<file path="src/rtl/instr_fetch_stage.sv">
// IF stage plus IF/ID pipeline register: loads a packed program into a small ROM,
// then fetches one word per cycle, honouring branch redirect, flush and stall.
module instr_fetch_stage #(
    parameter int NUM_INSTR    = 10,
    parameter int INSTR_W      = 32,
    parameter int DRAIN_CYCLES = 4
) (
    input  logic                          clock,
    input  logic                          rst_n,
    input  logic                          start,
    input  logic [NUM_INSTR*INSTR_W-1:0]  in_instruction,
    input  logic                          stall,
    input  logic                          flush,
    input  logic                          branch_taken,
    input  logic [31:0]                   branch_target,
    output logic                          if_id_valid,
    output logic [INSTR_W-1:0]            if_id_instruction,
    output logic [31:0]                   if_id_pc,
    output logic [31:0]                   if_id_pc_plus4,
    output logic [31:0]                   PC,
    output logic                          busy,
    output logic                          done
);

    localparam logic [31:0] PC_LIMIT = 32'(NUM_INSTR * 4);
    localparam int          CNT_W    = $clog2(DRAIN_CYCLES + 1);

    typedef enum logic [2:0] {
        S_IDLE,
        S_LOAD,
        S_FETCH,
        S_DRAIN,
        S_DONE
    } state_t;

    state_t             state_reg;
    logic [CNT_W-1:0]   drain_cnt_reg;
    logic [INSTR_W-1:0] rom_mem     [NUM_INSTR];
    logic [INSTR_W-1:0] bundle_slot [NUM_INSTR];
    logic [INSTR_W-1:0] rom_rdata;
    logic [31:0]        pc_plus4;
    logic [31:0]        redirect_pc;
    logic               pc_in_range;
    logic               target_in_range;

    // Slot 0 sits in the most significant word of the bundle.
    generate
        for (genvar gi = 0; gi < NUM_INSTR; gi++) begin : g_slot
            assign bundle_slot[gi] =
                in_instruction[NUM_INSTR*INSTR_W-1-INSTR_W*gi -: INSTR_W];
        end
    endgenerate

    assign pc_plus4        = PC + 32'd4;
    assign redirect_pc     = branch_target & ~32'h3;
    assign pc_in_range     = (PC < PC_LIMIT);
    assign target_in_range = (redirect_pc < PC_LIMIT);

    always_comb begin
        rom_rdata = '0;
        for (int k = 0; k < NUM_INSTR; k++) begin
            if (PC[31:2] == 30'(k)) begin
                rom_rdata = rom_mem[k];
            end
        end
    end

    always_ff @(posedge clock or negedge rst_n) begin
        if (!rst_n) begin
            for (int k = 0; k < NUM_INSTR; k++) begin
                rom_mem[k] <= '0;
            end
        end else if (state_reg == S_LOAD) begin
            for (int k = 0; k < NUM_INSTR; k++) begin
                rom_mem[k] <= bundle_slot[k];
            end
        end
    end

    always_ff @(posedge clock or negedge rst_n) begin
        if (!rst_n) begin
            state_reg         <= S_IDLE;
            drain_cnt_reg     <= '0;
            PC                <= '0;
            if_id_valid       <= 1'b0;
            if_id_instruction <= '0;
            if_id_pc          <= '0;
            if_id_pc_plus4    <= '0;
            busy              <= 1'b0;
            done              <= 1'b0;
        end else begin
            case (state_reg)
                S_IDLE: begin
                    if (start) begin
                        state_reg <= S_LOAD;
                        busy      <= 1'b1;
                    end
                end

                S_LOAD: begin
                    PC                <= '0;
                    if_id_valid       <= 1'b0;
                    if_id_instruction <= '0;
                    state_reg         <= S_FETCH;
                end

                S_FETCH: begin
                    if (branch_taken) begin
                        PC                <= redirect_pc;
                        if_id_valid       <= 1'b0;
                        if_id_instruction <= '0;
                    end else if (flush) begin
                        if_id_valid       <= 1'b0;
                        if_id_instruction <= '0;
                        if (pc_in_range) begin
                            PC <= pc_plus4;
                        end else begin
                            drain_cnt_reg <= CNT_W'(DRAIN_CYCLES - 1);
                            state_reg     <= S_DRAIN;
                        end
                    end else if (stall) begin
                        // Hold PC and the IF/ID register untouched.
                    end else if (pc_in_range) begin
                        if_id_valid       <= 1'b1;
                        if_id_instruction <= rom_rdata;
                        if_id_pc          <= PC;
                        if_id_pc_plus4    <= pc_plus4;
                        PC                <= pc_plus4;
                    end else begin
                        if_id_valid       <= 1'b0;
                        if_id_instruction <= '0;
                        drain_cnt_reg     <= CNT_W'(DRAIN_CYCLES - 1);
                        state_reg         <= S_DRAIN;
                    end
                end

                S_DRAIN: begin
                    // The counter keeps running under stall; only an in-range
                    // redirect pulls the stage back into fetching.
                    if_id_valid       <= 1'b0;
                    if_id_instruction <= '0;
                    if (branch_taken) begin
                        PC <= redirect_pc;
                    end
                    if (branch_taken && target_in_range) begin
                        state_reg <= S_FETCH;
                    end else if (drain_cnt_reg == '0) begin
                        state_reg <= S_DONE;
                        busy      <= 1'b0;
                        done      <= 1'b1;
                    end else begin
                        drain_cnt_reg <= drain_cnt_reg - 1'b1;
                    end
                end

                S_DONE: begin
                    if (start) begin
                        state_reg <= S_LOAD;
                        busy      <= 1'b1;
                        done      <= 1'b0;
                    end
                end

                default: begin
                    state_reg <= S_IDLE;
                    busy      <= 1'b0;
                    done      <= 1'b0;
                end
            endcase
        end
    end

endmodule
</file>
<file path="config.mk">
export PLATFORM = ihp-sg13g2
export DESIGN_NAME = instr_fetch_stage
export DESIGN_NICKNAME = d
export VERILOG_FILES = /design/src/rtl/instr_fetch_stage.sv
export SDC_FILE = /design/constraint.sdc
export NUM_CORES = 1
export LEC_CHECK = 0
export CAP_MARGIN = 30
export CORE_ASPECT_RATIO = 0.7
export CORE_MARGIN = 20
export CORE_UTILIZATION = 45
export DETAILED_ROUTE_END_ITERATION = 12
export DONT_BUFFER_PORTS = 1
export RECOVER_POWER = 50
export SYNTH_ARGS = -nofsm -noshare
export SYNTH_HDL_FRONTEND = slang
export SYNTH_SLANG_ARGS = --single-unit
</file>
<file path="constraint.sdc">
create_clock -name clock -period 2.1 [get_ports clock]
set_input_delay 0.42 -clock clock [delete_from_list [all_inputs] [get_ports clock]]
set_output_delay 0.42 -clock clock [all_outputs]
set_load 0.02 [all_outputs]
</file>
Word level (Yosys, flattened, before mapping):

Cells that the tools add are included.

* flip-flop bits (word level): 457
* input bits: 358

* $add $sub $neg: 2
* $lt $le $gt $ge: 2
* equal/unequal tests: 23
* muxes and demuxes: 49
* bitwise operators: 5
* reductions and logical operators: 18

Operators by type and width (count)
* 2-to-1 mux 32 bit: 19
* == test 30 x 3 -> 1 bit, second input constant: 4
* one-hot mux 32 bit (3 select lines): 1
* less-than comparator 32 x 6 -> 1 bit, second input constant: 2
* one-hot mux 32 bit (2 select lines): 1
* == test 30 x 2 -> 1 bit, second input constant: 2
* == test 30 x 4 -> 1 bit, second input constant: 2
* 2-to-1 mux 3 bit: 13
* adder 32 x 3 -> 32 bit, second input constant: 1
* == test 30 x 1 -> 1 bit, second input constant: 1
* logical NOT 30 bit: 1
* inequality test 2 bit, second input constant: 6
* one-hot mux 3 bit (4 select lines): 1
* AND reduction 4 bit: 3
* 2-to-1 mux 1 bit: 10
* AND reduction 5 bit: 2
* == test 3 x 2 -> 1 bit, second input constant: 2
* logical NOT 3 bit: 2
* inequality test 3 bit, second input constant: 2
* one-hot mux 1 bit (3 select lines): 2
* one-hot mux 3 bit (2 select lines): 1
* OR reduction 2 bit: 3
* inverter 1 bit: 5
* inequality test 4 bit, second input constant: 1
* other kinds (11): 12

Longest topological paths before layout:

Gate-level depths: netlist of run 1.

* depth after elaboration: 16
* gate-level depth with buffers: 10

Worst setup path before layout of run 1:

OpenSTA, ideal clock, no wires.

* kind: input to register
* from: input port branch_taken
* to: register if_id_pc[5]
* setup time: 122 ps
* arrival: 1430 ps
* required time: 1978 ps
* path slack: 547 ps
* cell stages on the path: 9
* buffers on the path: 5
* cell sequence: buf_8 > or2_1 > buf_2 > or4_1 > buf_4 > nor4_2 > buf_4 > buf_8 > mux2_1

* cells in the longest elaborated chain, start to end: 2

RTL lines
* start, declared: line 14 `input logic branch_taken,`
* inverter 1 bit (no line)
* AND reduction 5 bit (no line)
* end signal, assigned: line 87 `if_id_pc <= '0;`
* end signal, assigned: line 126 `if_id_pc <= PC;`
* end, declared: line 18 `output logic [31:0] if_id_pc,`

No other way between the ends.
A chain may end at the register's enable or synchronous reset.

Worst setup path in the final report of run 1:

* from: register PC[10]
* to: register if_id_instruction[6]

* cells in the longest elaborated chain, start to end: 16
* elaborated cells between the ends (all ways): 26
* classes of those cells: 1 x order compare; 9 x eq/ne; 15 x mux; 1 x reduce/logical

RTL lines
* start, declared: line 20 `output logic [31:0] PC,`
* start signal, assigned: line 109 `PC <= redirect_pc;`
* start signal, assigned: line 116 `PC <= pc_plus4;`
* start signal, assigned: line 128 `PC <= pc_plus4;`
* logical NOT 30 bit: line 62 `if (PC[31:2] == 30'(k)) begin`
* 2-to-1 mux 32 bit (10 in a row): line 62
* 2-to-1 mux 32 bit (*): line 123 `end else if (pc_in_range) begin`
* 2-to-1 mux 32 bit (*): line 121 `end else if (stall) begin`
* 2-to-1 mux 32 bit (*): line 112 `end else if (flush) begin`
* 2-to-1 mux 32 bit (*): line 108 `if (branch_taken) begin`
* one-hot mux 32 bit (2 select lines) (*): line 92 `case (state_reg)`
* end signal, assigned: line 125 `if_id_instruction <= rom_rdata;`
* end, declared: line 17 `output logic [INSTR_W-1:0] if_id_instruction,`

Mark *: on every way between the ends. The rest lies on a longest branch, timed or not. The select of a mux whose other input is x is not followed.

==> results of run 1 <==
-- worst max path at each step --
| stage | from | to | slack (ps) | cells after the start |
|---|---|---|---|---|
| 2_1_floorplan | branch_taken | if_id_pc[5] | 550 | 9 |
| 3_3_place_gp | PC[10] | if_id_instruction[24] | 250 | 7 |
| 3_5_place_dp | PC[10] | if_id_instruction[6] | 220 | 7 |
| 4_1_cts | PC[10] | if_id_instruction[6] | 210 | 7 |
| 5_1_grt | PC[10] | if_id_instruction[6] | 120 | 7 |
| 6_report | PC[10] | if_id_instruction[6] | 260 | 7 |
-- synthesized netlist by cell type (all sizes together) (4+ instances only) --
library cell  instances  share of area (%)
nand2                52                1.0
nor3                 19               0.47
nor4                 20               0.65
a22oi                62                1.8
dfrbpq              451                 60
nand4                11               0.33
nand2b               10               0.25
o21ai                50                1.2
buf                 139                4.4
a221oi               41                1.6
mux4                 15                1.6
inv                  17               0.26
a21o                 49                1.7
a21oi                41                1.0
mux2                378                 19
or2                   4              0.099
nand3                19               0.47
nor2b                69                1.7
and2                 46                1.1
nor2                 45               0.89
-- power groups by stage --
stage / Sequential, W / Combinational, W / Clock [W]
final: 0.0176 / 0.00731 / 0.00840
after global placement: 0.0176 / 0.00729 / 0
after CTS: 0.0176 / 0.00741 / 0.00842
after detailed placement: 0.0177 / 0.00737 / 0
after floorplan: 0.0172 / 0.00559 / 0
after global routing: 0.0179 / 0.00801 / 0.00872
-- cell usage in the layout (no fill, tap or decap), types with 4 or more instances in the layout --
cell type / synthesis / routed
inv_1: 15 / 15
nand4_1: 11 / 11
nand3_1: 19 / 19
o21ai_1: 50 / 50
buf_1: 42 / 160
mux2_1: 378 / 378
dfrbpq_1: 451 / 451
mux4_1: 15 / 15
or2_1: 4 / 4
and2_1: 46 / 46
a22oi_1: 62 / 62
nand2b_1: 10 / 10
nor3_1: 19 / 19
a221oi_1: 41 / 41
buf_2: 45 / 20
nand2_1: 52 / 52
a21o_1: 49 / 49
nor4_1: 18 / 18
nor2b_1: 69 / 69
buf_8: 5 / 4
tielo: 1 / 6
nor2_1: 45 / 45
buf_16: 3 / 82
a21oi_1: 41 / 41
-- area by class of cell --
type                       instances  area share [%]
timing repair buffer             187            3.67
tie                                6           0.108
multi-input combinational        944            32.0
sequential                       451            54.8
inverter                          17           0.238
clock buffer                      82            9.22
-- layer usage --
layer   routed length, um  GRT usage (%)  part of all wire [%]  up-vias
Metal1                  -              -                     -     6206
Metal2              48900           26.3                    55     6214
Metal3              39000           16.9                    44      200
Metal5                  0              0                     0        -
Metal4               1660         0.0955                   1.9        0
-- per-stage QoR --
stage / hold slack (ps) / setup slack [ps] / cell area [um^2]
floorplan: 250 / 547 / 36700
global placement: 262 / 249 / 36600
detailed placement: 264 / 217 / 36600
CTS: 166 / 212 / 40400
global route: 114 / 125 / 40300
finish: 209 / 256 / 40300
-- critical path: cells and delay by family (launching register included) --
kind                   cells  cell delay [ps]
AO/OA/AOI/OAI              2              230
buffers and inverters      2              400
flip-flops                 1              230
AND/OR/NAND/NOR            3              870
-- logic make-up (layout without fill, tap and decap cells) --
group	count (synthesis)	after routing	synth area share, %
flops	451	451	60.2
mux	393	393	20.2
simple gates	306	306	7.43
compound gates	243	243	7.40
buf+inv	156	286	4.64
xor+xnor	2	2	0.0791
other cells	1	6	0.0198
==> results summary, run 1 <==
The worst setup path is launched from a register. The first global-routing pass estimated between 100 and 150 mm of wire. The maximum VDD drop came out at approximately 34 mV. In this run, the combinational gates consume a little over a fifth of the power. The via count of the routed design is 12.6k.

The final wirelength is 89.6 mm. The full die area is between 100000 and 150000 um^2. The number of global-route vias before repair is 13.7k.

The initial antenna violation count came to 0. The total number of yosys warnings is 1. The flow ran to the end, but the final reports show violations. The first-pass iteration count of the detailed router came out at 5. Clock-pin slew was measured on the worst setup and hold paths at 30 ps. Cell internal power was estimated by the tool at 0.0257 W. The count of buffers added by post-CTS timing repair for setup came out at 0. Max-cap violations in this run came to 0. Summed over all failing endpoints, the final setup total negative slack is 0 ps. The slowest stage cell on the critical path is or3_1. The worst hold path begins at in_instruction[71]. Among the stages of the critical path, the cell type that occurs most often is buf_1. The hold violation count in the final report came out at 0. The routed wire length per instance is 53.1 um. The largest driver fanout on the critical path came out at 8. The count of final max-slew check failures came out at 0. The remaining global-route overflow is 0. The total setup violations reported at the end of the flow came out at 0. The setup skew after layout is about 23 ps. The number of flip-flops under the largest register name is 320. The area taken by flip-flops and latches came out at 22100 um^2. The max-fanout violation count is 1. The worst register-to-register path ends at if_id_instruction[6]. Counting the fill cells in the layout gives 4106. The net switching power figure came out at 0.00763 W.

Based on the critical path, the design can be clocked at up to 542 MHz. Entering global routing, the biggest net connects 452 pins. The setup slack of the worst register-to-register path came out at 260 ps.

The distinct cell type count of the synthesized netlist is 33. Measured along the y axis, the die boundary spans 279 um. For the worst flop-to-flop path, the logic depth is 7.

CTS built an H-tree with a depth of 4. The number of cell rows came out at between 60 and 70. At the pin with the least slew margin, the transition time is 1710 ps. The worst pin sits at a relative slew slack of between 30% and 40%. The average cell area after synthesis is 23.7 um^2. The primary flip-flop cell chosen by synthesis mapping is dfrbpq_1. TritonCTS built the clock tree. The number of DRC violations after detailed routing is 0. The flow inserted 0 tap cells. The layout cell share with drive strength beyond 1 came out at 6.70%.

Traced cell by cell, the critical path runs through nor4_1 > nand4_1 > buf_1 > or3_1 > buf_1 > a21o_1 > o21ai_1. The cell area after synthesis came out at 36700 um^2. After floorplanning, the core was sized to cover 79900 um^2. The final reports fail on fanout limit. The non-filler instance count after layout came out at 1687. The post-layout utilization of the core came out at 50.5%.

The total clock sinks is 451. The clock period minus final worst setup slack came out at approximately 1800 ps. In this run the remaining antenna-violating nets after routing total 0. The share of total power in sequential cells came out at 52.9%.

Gates resized during post-CTS repair numbered 0. STA puts the critical path data required time at ~2300 ps. On the worst path, the slowest cell contributes a delay of 320 ps.

For this configuration, the core starts out at a cell density of 46.0%. In this run, placement finished with an instance count of 1605. During I/O placement, the number of pins put on the boundary was ~490. Synthesis produced a netlist whose cell count is 1552. The number of hold buffers added after cts came out at 0.

The power density over cell area is 827 nW/um^2. The violation count after the first detailed-routing iteration is approximately 750. The post-synthesis sequential element count came out at 451.

The net count of the finished layout is 2039. Setup repair after global routing left no endpoint under its margin. The number of buffers on the longest clock path came out at 3.

The number of buffers created by CTS is 74. In the global route stage, overall resource usage came out at 10.6%. In the finished design, the share of the clock period the worst path needs comes to between 80 and 90%. At the later pin of the worst-skew pair, clock insertion delay measures 330 ps. The register containing the most flip-flops in the final layout is rom_mem.

The root buffer cell chosen for the clock tree is buf_16. The total power after layout is about 0.033 W. The hold path depth is 2. The overall die width came out at 381 um. The setup path with the least slack is of type reg -> reg. The total of buffers placed on input and output ports is 0.

The area taken by multi-input logic gates came out at around 13000 um^2. The repair_antennas step left the layout with diodes totalling 0. Sequential cells were found to cover 60.2% of the synthesized design area. The half-perimeter wire length after placement came out at 70.8 mm. For hold timing, the worst endpoint is rom_mem[71].

In this run switching power makes up 22.9% of total power. The detailed-route vias per instance is 7.48. The post-synthesis to final-layout area growth is 9.89%. The clock network fraction of design power is 25.2%.

The signal arrival time at the worst endpoint came out at 2040 ps. The startpoint identified for the worst register-to-register timing path is PC[10]. Routability-driven placement finished with a final weighted congestion of 0.543. The worst hold path belongs to the class in -> reg. The worst setup path is captured at a register.

In the final layout, the registers with the most flip-flops are rom_mem (320), if_id_instruction (32). The leakage power is 2790 nW.
(Power assumes the default switching activity.)
==> run 2, diff against run 1 <==
==> constraint.sdc (replaced) <==
create_clock -name clock -period 2.1 [get_ports clock]
set_input_delay 0.315 -clock clock [delete_from_list [all_inputs] [get_ports clock]]
set_output_delay 0.315 -clock clock [all_outputs]
set_load 0.02 [all_outputs]
==> run 2 against run 1 <==
Sequential share of layout area fell by 0.094 points. Worst hold slack got worse by 100 ps. Utilization rose by 0.086 points. The run still ends with fanout limit unresolved. Wire length increased by 0.42%. Clock-buffer cell count did not move. Maximum frequency up 0.90%. Largest cell class unchanged. Sequential cell count stayed put. Design area increased by 0.17%. Critical path depth did not move. Combinational power barely moved.
==> results summary, run 2 (synthesized netlist as in run 1, its figures left out) <==
The flow ran to the end, but the final reports show violations. The final reports fail on fanout limit. The slew at the pin closest to its max-slew limit is 1780 ps (+73.3 ps). The largest registers in the layout are rom_mem (320), if_id_instruction (32). The internal power is 0.0257 W (about the same). Compared with the post-synthesis result, the final layout area differs by 10.1%. The clock slew seen by the registers of the worst setup and hold paths was 30 ps (about the same).

The final wirelength came to 90.0 mm (+0.42%). The maximum VDD drop was 13.5 mV (-60%). The top cell types in the final layout, fill and taps aside, are 451 x dfrbpq_1, 378 x mux2_1, 147 x buf_1. The core region area came out at 79900 um^2 (unchanged). The worst path required time came out at 2280 ps (about the same). The ratio of final minimum period to clock period is 87.0% (-0.78 points).

The quantity of gates resized following cts is 0 (unchanged). The initial antenna violation count came out at 0 (unchanged). Among the stages of the critical path, the cell type that occurs most often is buf_1. The endpoint identified for the worst register-to-register timing path is PC[9].

The buffering stage count on the worst path with inverters included came out at 2 (unchanged). The finished layout cell area is 40400 um^2 (+0.17%). The area taken by flip-flops and latches is 22100 um^2 (unchanged).

The hold violation count in the final report came out at 0 (unchanged). The post-layout net count is 2038 (-0.049%). The largest net degree at the start of global routing is 452 (unchanged).

The number of buffers on the longest clock path came out at 3 (unchanged). The count of final max-slew check failures is 0 (unchanged). The H-tree depth reported by CTS is 4 (unchanged). The clock period minus final worst setup slack was 1830 ps (-16.4 ps). The net switching power figure came out at 0.00758 W (-0.61%).

The clock latency on the worst-skew pair came out at 310 ps (-20 ps). Setup repair after global routing left no endpoint under its margin. The placed instance area is 36700 um^2 (about the same). The total setup violations reported at the end of the flow was 0 (unchanged).

The fmax is 547 MHz (+0.90%). The number of filler instances in the final layout is 4134 (+0.68%). The total clock sinks came to 451 (unchanged).

The setup skew after layout came out at 8.36 ps (-14.5 ps). The final weighted congestion in routability-driven placement is 0.545 (+0.28%). The number of global-route vias before repair came to 13.8k (+0.83%). The count of nets left with antenna violations after detail routing is 0 (unchanged).

The detailed-route vias per instance is 7.59 (+1.5%). The end of the worst hold path is rom_mem[71]. In this design, the largest share of critical-path delay is due to simple AND/OR/NAND/NOR gates. The class of the worst hold path is in -> reg. The slowest stage of the critical path belongs to the cell nor4_1. The routed wire length per instance is 53.4 um (+0.48%). The depth of the most critical reg-to-reg path is 7 (unchanged).

The global-route usage over all layers is 10.7% (+0.042 points). The total of buffers placed on input and output ports is 0 (unchanged). The number of antenna diodes was 0 (unchanged).

The number of cell rows came out at 62 (unchanged). The number of buffers created by CTS is 74 (unchanged). The share of total power in sequential cells is 52.9% (about the same). The total power after layout came out at 0.0333 W (-0.12%). The tree is rooted in a buf_16.

The number of flip-flops under the largest register name came out at 320 (unchanged). In this run the most critical hold path is launched from in_instruction[71]. The hold path depth is 2 (unchanged).

The setup slack of the worst register-to-register path came out at 270 ps (+20 ps). The full die area is 106000 um^2 (unchanged). Ranked by flip-flop count, first place goes to rom_mem.

The relative contribution of combinational cells to total power is 22.0% (about the same). Leaving out fill and tap cells, the most frequent cell in the layout is dfrbpq_1. The overall die width is 381 um (unchanged).

The post-layout utilization of the core is 50.6% (+0.086 points). The die outline height came out at 279 um (unchanged). The signal arrival time at the worst endpoint is 2010 ps (-30 ps). The worst register-to-register path begins at PC[3].

The layout cell share with drive strength beyond 1 came out at 7.41% (+0.72 points). TritonCTS built the clock tree. The max-slew headroom at the worst pin came out at 29.0% (-2.9 points). The worst setup path is captured at a register. The violation count after the first detailed-routing iteration was 700 (-6.9%). The number of DRC violations after detailed routing came to 0 (unchanged). The largest stage delay on the critical path is 310 ps (about the same). The number of top-level pins is 489 (unchanged). The effective utilization at floorplan came to 46.0% (unchanged). The accumulated negative setup slack came out at 0 ps (unchanged).

The first-pass iteration count of the detailed router is 5 (unchanged). The number of violations of the max-capacitance limit came out at 0 (unchanged). The power density over cell area came out at 824 nW/um^2 (-0.29%). The fraction of power spent switching nets is 22.8% (-0.11 points). The largest driver fanout on the critical path is 8 (unchanged).

The class of the most critical setup path is reg -> reg. The via count of the routed design came out at 12.8k (+1.5%). The leakage power is 2780 nW (-0.29%).

The global-route wire length before repair came to 124 mm (+0.84%). The area taken by multi-input logic gates is 12900 um^2 (unchanged). The clock network fraction of design power is 25.1% (about the same). The number of tapcells is 0 (unchanged).

Walking the worst path, the cells encountered are buf_1 > buf_1 > nand3_1 > nor4_1 > and3_1 > a22oi_1 > o21ai_1. The half-perimeter wire length after placement is 71.1 mm (+0.41%). The remaining global-route overflow is 0 (unchanged). STA classifies the critical path startpoint as a register. The max-fanout violation count came out at 1 (unchanged).
run 2: changes by cell type in the layout (fill, tap and decap cells not counted), sizes merged:
cell	before	now
buf	269	268
run 2: how the worst max path moves through the flow:
stage,slack [ps],to,depth (start not counted),start
floorplan,650,if_id_pc[5],9,branch_taken
global placement,220,if_id_pc[22],7,PC[10]
detailed placement,60,if_id_pc[18],8,PC[10]
CTS,70,if_id_pc[18],8,PC[10]
global route,120,if_id_instruction[25],7,PC[4]
finish,270,PC[9],7,PC[3]
run 2: through the flow:
stage	worst slack, ps	std cells	hold slack [ps]
after global placement	221	1601	264
final	272	1686	104
after CTS	67.5	1684	67.0
after detailed placement	63.8	1602	269
after floorplan	652	1557	250
after global routing	120	1686	69.9
run 2: layout make-up:
class | count | share of cell area [%]
inverters | 17 | 0.238
clock buffers | 82 | 9.21
tie cells | 6 | 0.108
flip-flops and latches | 451 | 54.7
repair buffers | 186 | 3.83
multi-input cells | 944 | 31.9
run 2: per-layer routing:
layer / track usage, % / up-vias / wire length (um)
Metal3: 16.9 / 190 / 39200
Metal1: - / 6212 / -
Metal2: 26.7 / 6397 / 49600
Metal4: 0 / 4 / 1140
Metal5: 0 / - / 3
run 2: power by group through the flow:
| stage | logic, W | registers (W) | clock network, W |
|---|---|---|---|
| 2_1_floorplan | 0.00559 | 0.0172 | 0 |
| 3_3_place_gp | 0.00730 | 0.0176 | 0 |
| 3_5_place_dp | 0.00739 | 0.0177 | 0 |
| 4_1_cts | 0.00741 | 0.0176 | 0.00840 |
| 5_1_grt | 0.00800 | 0.0179 | 0.00871 |
| 6_report | 0.00732 | 0.0176 | 0.00835 |
run 2: repair_timing:
item                                    in CTS  in global routing
setup buffers                                0                  2
hold buffers                                 0                  0
hold endpoints to repair                     0                  0
endpoints found under the setup margin       0                  6
==> run 3, diff against run 2 <==
- CELL_PAD_IN_SITES_DETAIL_PLACEMENT: default -> 1
- CELL_PAD_IN_SITES_GLOBAL_PLACEMENT: default -> 1
- PLACE_DENSITY_LB_ADDON: default -> 0.1
==> run 3 against run 2 <==
Setup slack lost 75 ps. Utilization grew 0.091 points. Clock skew shrank 2.5 ps. Critical path depth is the same. Register-to-register slack lost 70 ps. Wire length grew 3.4%. Critical path type unchanged. Sequential power is essentially flat. Worst hold slack gained 2.7 ps. The run still ends with fanout limit unresolved. First-iteration DRC count shrank 8.3%. Sequential cell count is the same.
==> results summary, run 3 (synthesized netlist as in run 1, its figures left out) <==
The flow ran to the end, but the final reports show violations. The final reports fail on fanout limit. The number of cell rows is 62 (unchanged). The number of buffers created by CTS was 74 (unchanged). The number of antenna diodes came out at 0 (unchanged).

The final weighted congestion in routability-driven placement came out at 0.537 (-1.4%). The depth of the most critical reg-to-reg path is 7 (unchanged). The clock tree from TritonCTS is built. The most common library cell in the layout ignoring fill and taps is dfrbpq_1. The number of violations of the max-capacitance limit came out at 0 (unchanged). The largest registers in the layout are rom_mem (320), if_id_instruction (32). The largest driver fanout on the critical path came out at 8 (unchanged).

The H-tree depth reported by CTS came out at 4 (unchanged). The total setup violations reported at the end of the flow is 0 (unchanged). The register with the most flip-flops in the final layout is rom_mem. The share of total power in sequential cells came out at 52.7% (-0.2 points).

The critical path capture point type is a register. From synthesis to final layout, the design area changed by 10.3%. Leaving out fill and tap cells, the most frequent cells in the layout are 451 x dfrbpq_1, 378 x mux2_1, 136 x buf_1. The hold violation count in the final report is 0 (unchanged). The post-layout net count was 2039 (+0.049%). The clock network fraction of design power is 25.2% (about the same). The half-perimeter wire length after placement is 73.5 mm (+3.5%). The fmax is 526 MHz (-3.9%). The final wirelength is 93.1 mm (+3.4%). The effective utilization at floorplan came to 46.0% (unchanged). For hold timing, the worst endpoint is rom_mem[98]. The worst hold-check slack came out at 107 ps (+2.74 ps).

The max-slew headroom at the worst pin is 57.3% (+28 points). The count of final max-slew check failures came to 0 (unchanged). The signal on the critical path passes through nor4_1 > nand4_1 > buf_1 > nor3_1 > buf_1 > nand4_1 > nand3_1. The number of flip-flops under the largest register name is 320 (unchanged).

The maximum VDD drop was 8.96 mV (-34%). The non-filler instance count after layout is 1687 (+0.059%). The setup skew after layout is 5.88 ps (-2.48 ps).

The full die area is 106000 um^2 (unchanged). The clock slew seen by the registers of the worst setup and hold paths came out at 20 ps (about the same). The core region area is 79900 um^2 (unchanged). The first-pass iteration count of the detailed router came out at 4 (-1). The leakage power came out at 2650 nW (-4.7%). The layout cell share with drive strength beyond 1 was 8.18% (+0.77 points). The initial antenna violation count came out at 0 (unchanged). The count of nets left with antenna violations after detail routing is 0 (unchanged). The internal power is 0.0257 W (+0.11%). The number of global-route vias before repair was 14.3k (+3.4%).

The total clock sinks came out at 451 (unchanged). The hold path depth is 2 (unchanged). The via count of the routed design is 12.7k (-1.0%).

The total of buffers placed on input and output ports came to 0 (unchanged). The setup slack of the worst register-to-register path is 200 ps (-70 ps). Setup repair after global routing left no endpoint under its margin. The slowest stage cell on the critical path is nor4_1.

The max-fanout violation count is 1 (unchanged). The number of top-level pins is 489 (unchanged). The clock period minus final worst setup slack came out at 1900 ps (+74.5 ps).

The number of buffers on the longest clock path came out at 3 (unchanged). The number of DRC violations after detailed routing was 0 (unchanged). The worst setup path is launched from a register. The detailed-route vias per instance is 7.51 (-1.1%). The clock latency on the worst-skew pair is 320 ps (about the same). In this run the critical register-to-register path is launched from PC[10]. The net switching power figure came to 0.00769 W (+1.4%). The global-route wire length before repair came out at 128 mm (+3.7%).

The signal arrival time at the worst endpoint is 2090 ps (+80 ps). The die outline height came out at 279 um (unchanged). The remaining global-route overflow came out at 0 (unchanged). The largest net degree at the start of global routing is 452 (unchanged). The worst path required time came to 2290 ps (about the same). The relative contribution of combinational cells to total power is 22.1% (about the same).

The class of the worst hold path is in -> reg. The overall die width is 381 um (unchanged). The global-route usage over all layers came out at 11.1% (+0.42 points). The number of cells in the design after placement came out at 1605 (+0.19%). The slew at the pin closest to its max-slew limit came out at 1070 ps (-710 ps). The class of the most critical setup path is reg -> reg.

CTS placed an instance of buf_16 at the clock tree root. In this run the most critical hold path is launched from in_instruction[98]. The destination of the worst register-to-register timing path is if_id_instruction[13]. The fraction of power spent switching nets came out at 23.0% (+0.22 points). The number of tapcells came out at 0 (unchanged). The ratio of final minimum period to clock period is 90.6% (+3.5 points). The power density over cell area is 826 nW/um^2 (+0.22%). The routed wire length per instance is 55.2 um (+3.4%). The violation count after the first detailed-routing iteration came out at 642 (-8.3%).

The largest stage delay on the critical path came out at 300 ps (about the same).
==> run 3: worst max path at each step <==
stage,slack [ps],start,cells past startpoint,to
finish,200,PC[10],7,if_id_instruction[13]
global route,5,PC[10],7,if_id_instruction[13]
CTS,110,state_reg[0],9,rom_mem[6]
detailed placement,-90,state_reg[0],9,rom_mem[40]
global placement,190,PC[12],7,if_id_instruction[13]
floorplan,650,branch_taken,9,if_id_pc[5]
==> run 3: timing repair <==
action | in CTS | in global routing
setup endpoints to repair | 8 | 8
hold buffers | 0 | 0
setup buffers | 0 | 0
resized for setup | 1 | 1
==> run 3: routing by layer <==
layer | vias up | wire length (um) | GRT usage [%]
Metal5 | - | 0 | 0
Metal4 | 0 | 790 | 0.0517
Metal3 | 118 | 40600 | 17.8
Metal2 | 6336 | 51700 | 27.4
Metal1 | 6221 | - | -
==> run 3: critical path: cells and delay by family (launching register included) <==
| family | cells | cell delay, ps |
|---|---|---|
| AND/OR/NAND/NOR | 5 | 1070 |
| buffers and inverters | 2 | 470 |
| flip-flops | 1 | 230 |
==> run 3: area by class of cell <==
cell class              instances  area (um^2)
fillers                      4565        39400
flip-flops and latches        451        22100
multi-input cells             944        12900
clock buffers                  82         3720
repair buffers                187         1620
inverters                      17         96.2
tie cells                       6         43.5
==> run 3: stage by stage <==
stage / setup TNS [ps] / cell area [um^2] / setup WS, ps / utilization (%) / power, W
floorplan: 0 / 36700 / 652 / - / 0.0228
global placement: 0 / 36800 / 194 / 46.1 / 0.0251
detailed placement: -706 / 36800 / -94.6 / 46.1 / 0.0252
CTS: 0 / 40600 / 108 / 50.8 / 0.0337
global route: 0 / 40500 / 4.67 / 50.7 / 0.0348
finish: 0 / 40500 / 197 / 50.7 / 0.0334
==> run 3: power by group through the flow <==
| stage | logic (W) | clock network, W | registers [W] |
|---|---|---|---|
| after global placement | 0.00743 | 0 | 0.0176 |
| after floorplan | 0.00559 | 0 | 0.0172 |
| after global routing | 0.00813 | 0.00877 | 0.0179 |
| after detailed placement | 0.00753 | 0 | 0.0177 |
| final | 0.00740 | 0.00841 | 0.0176 |
| after CTS | 0.00756 | 0.00846 | 0.0177 |
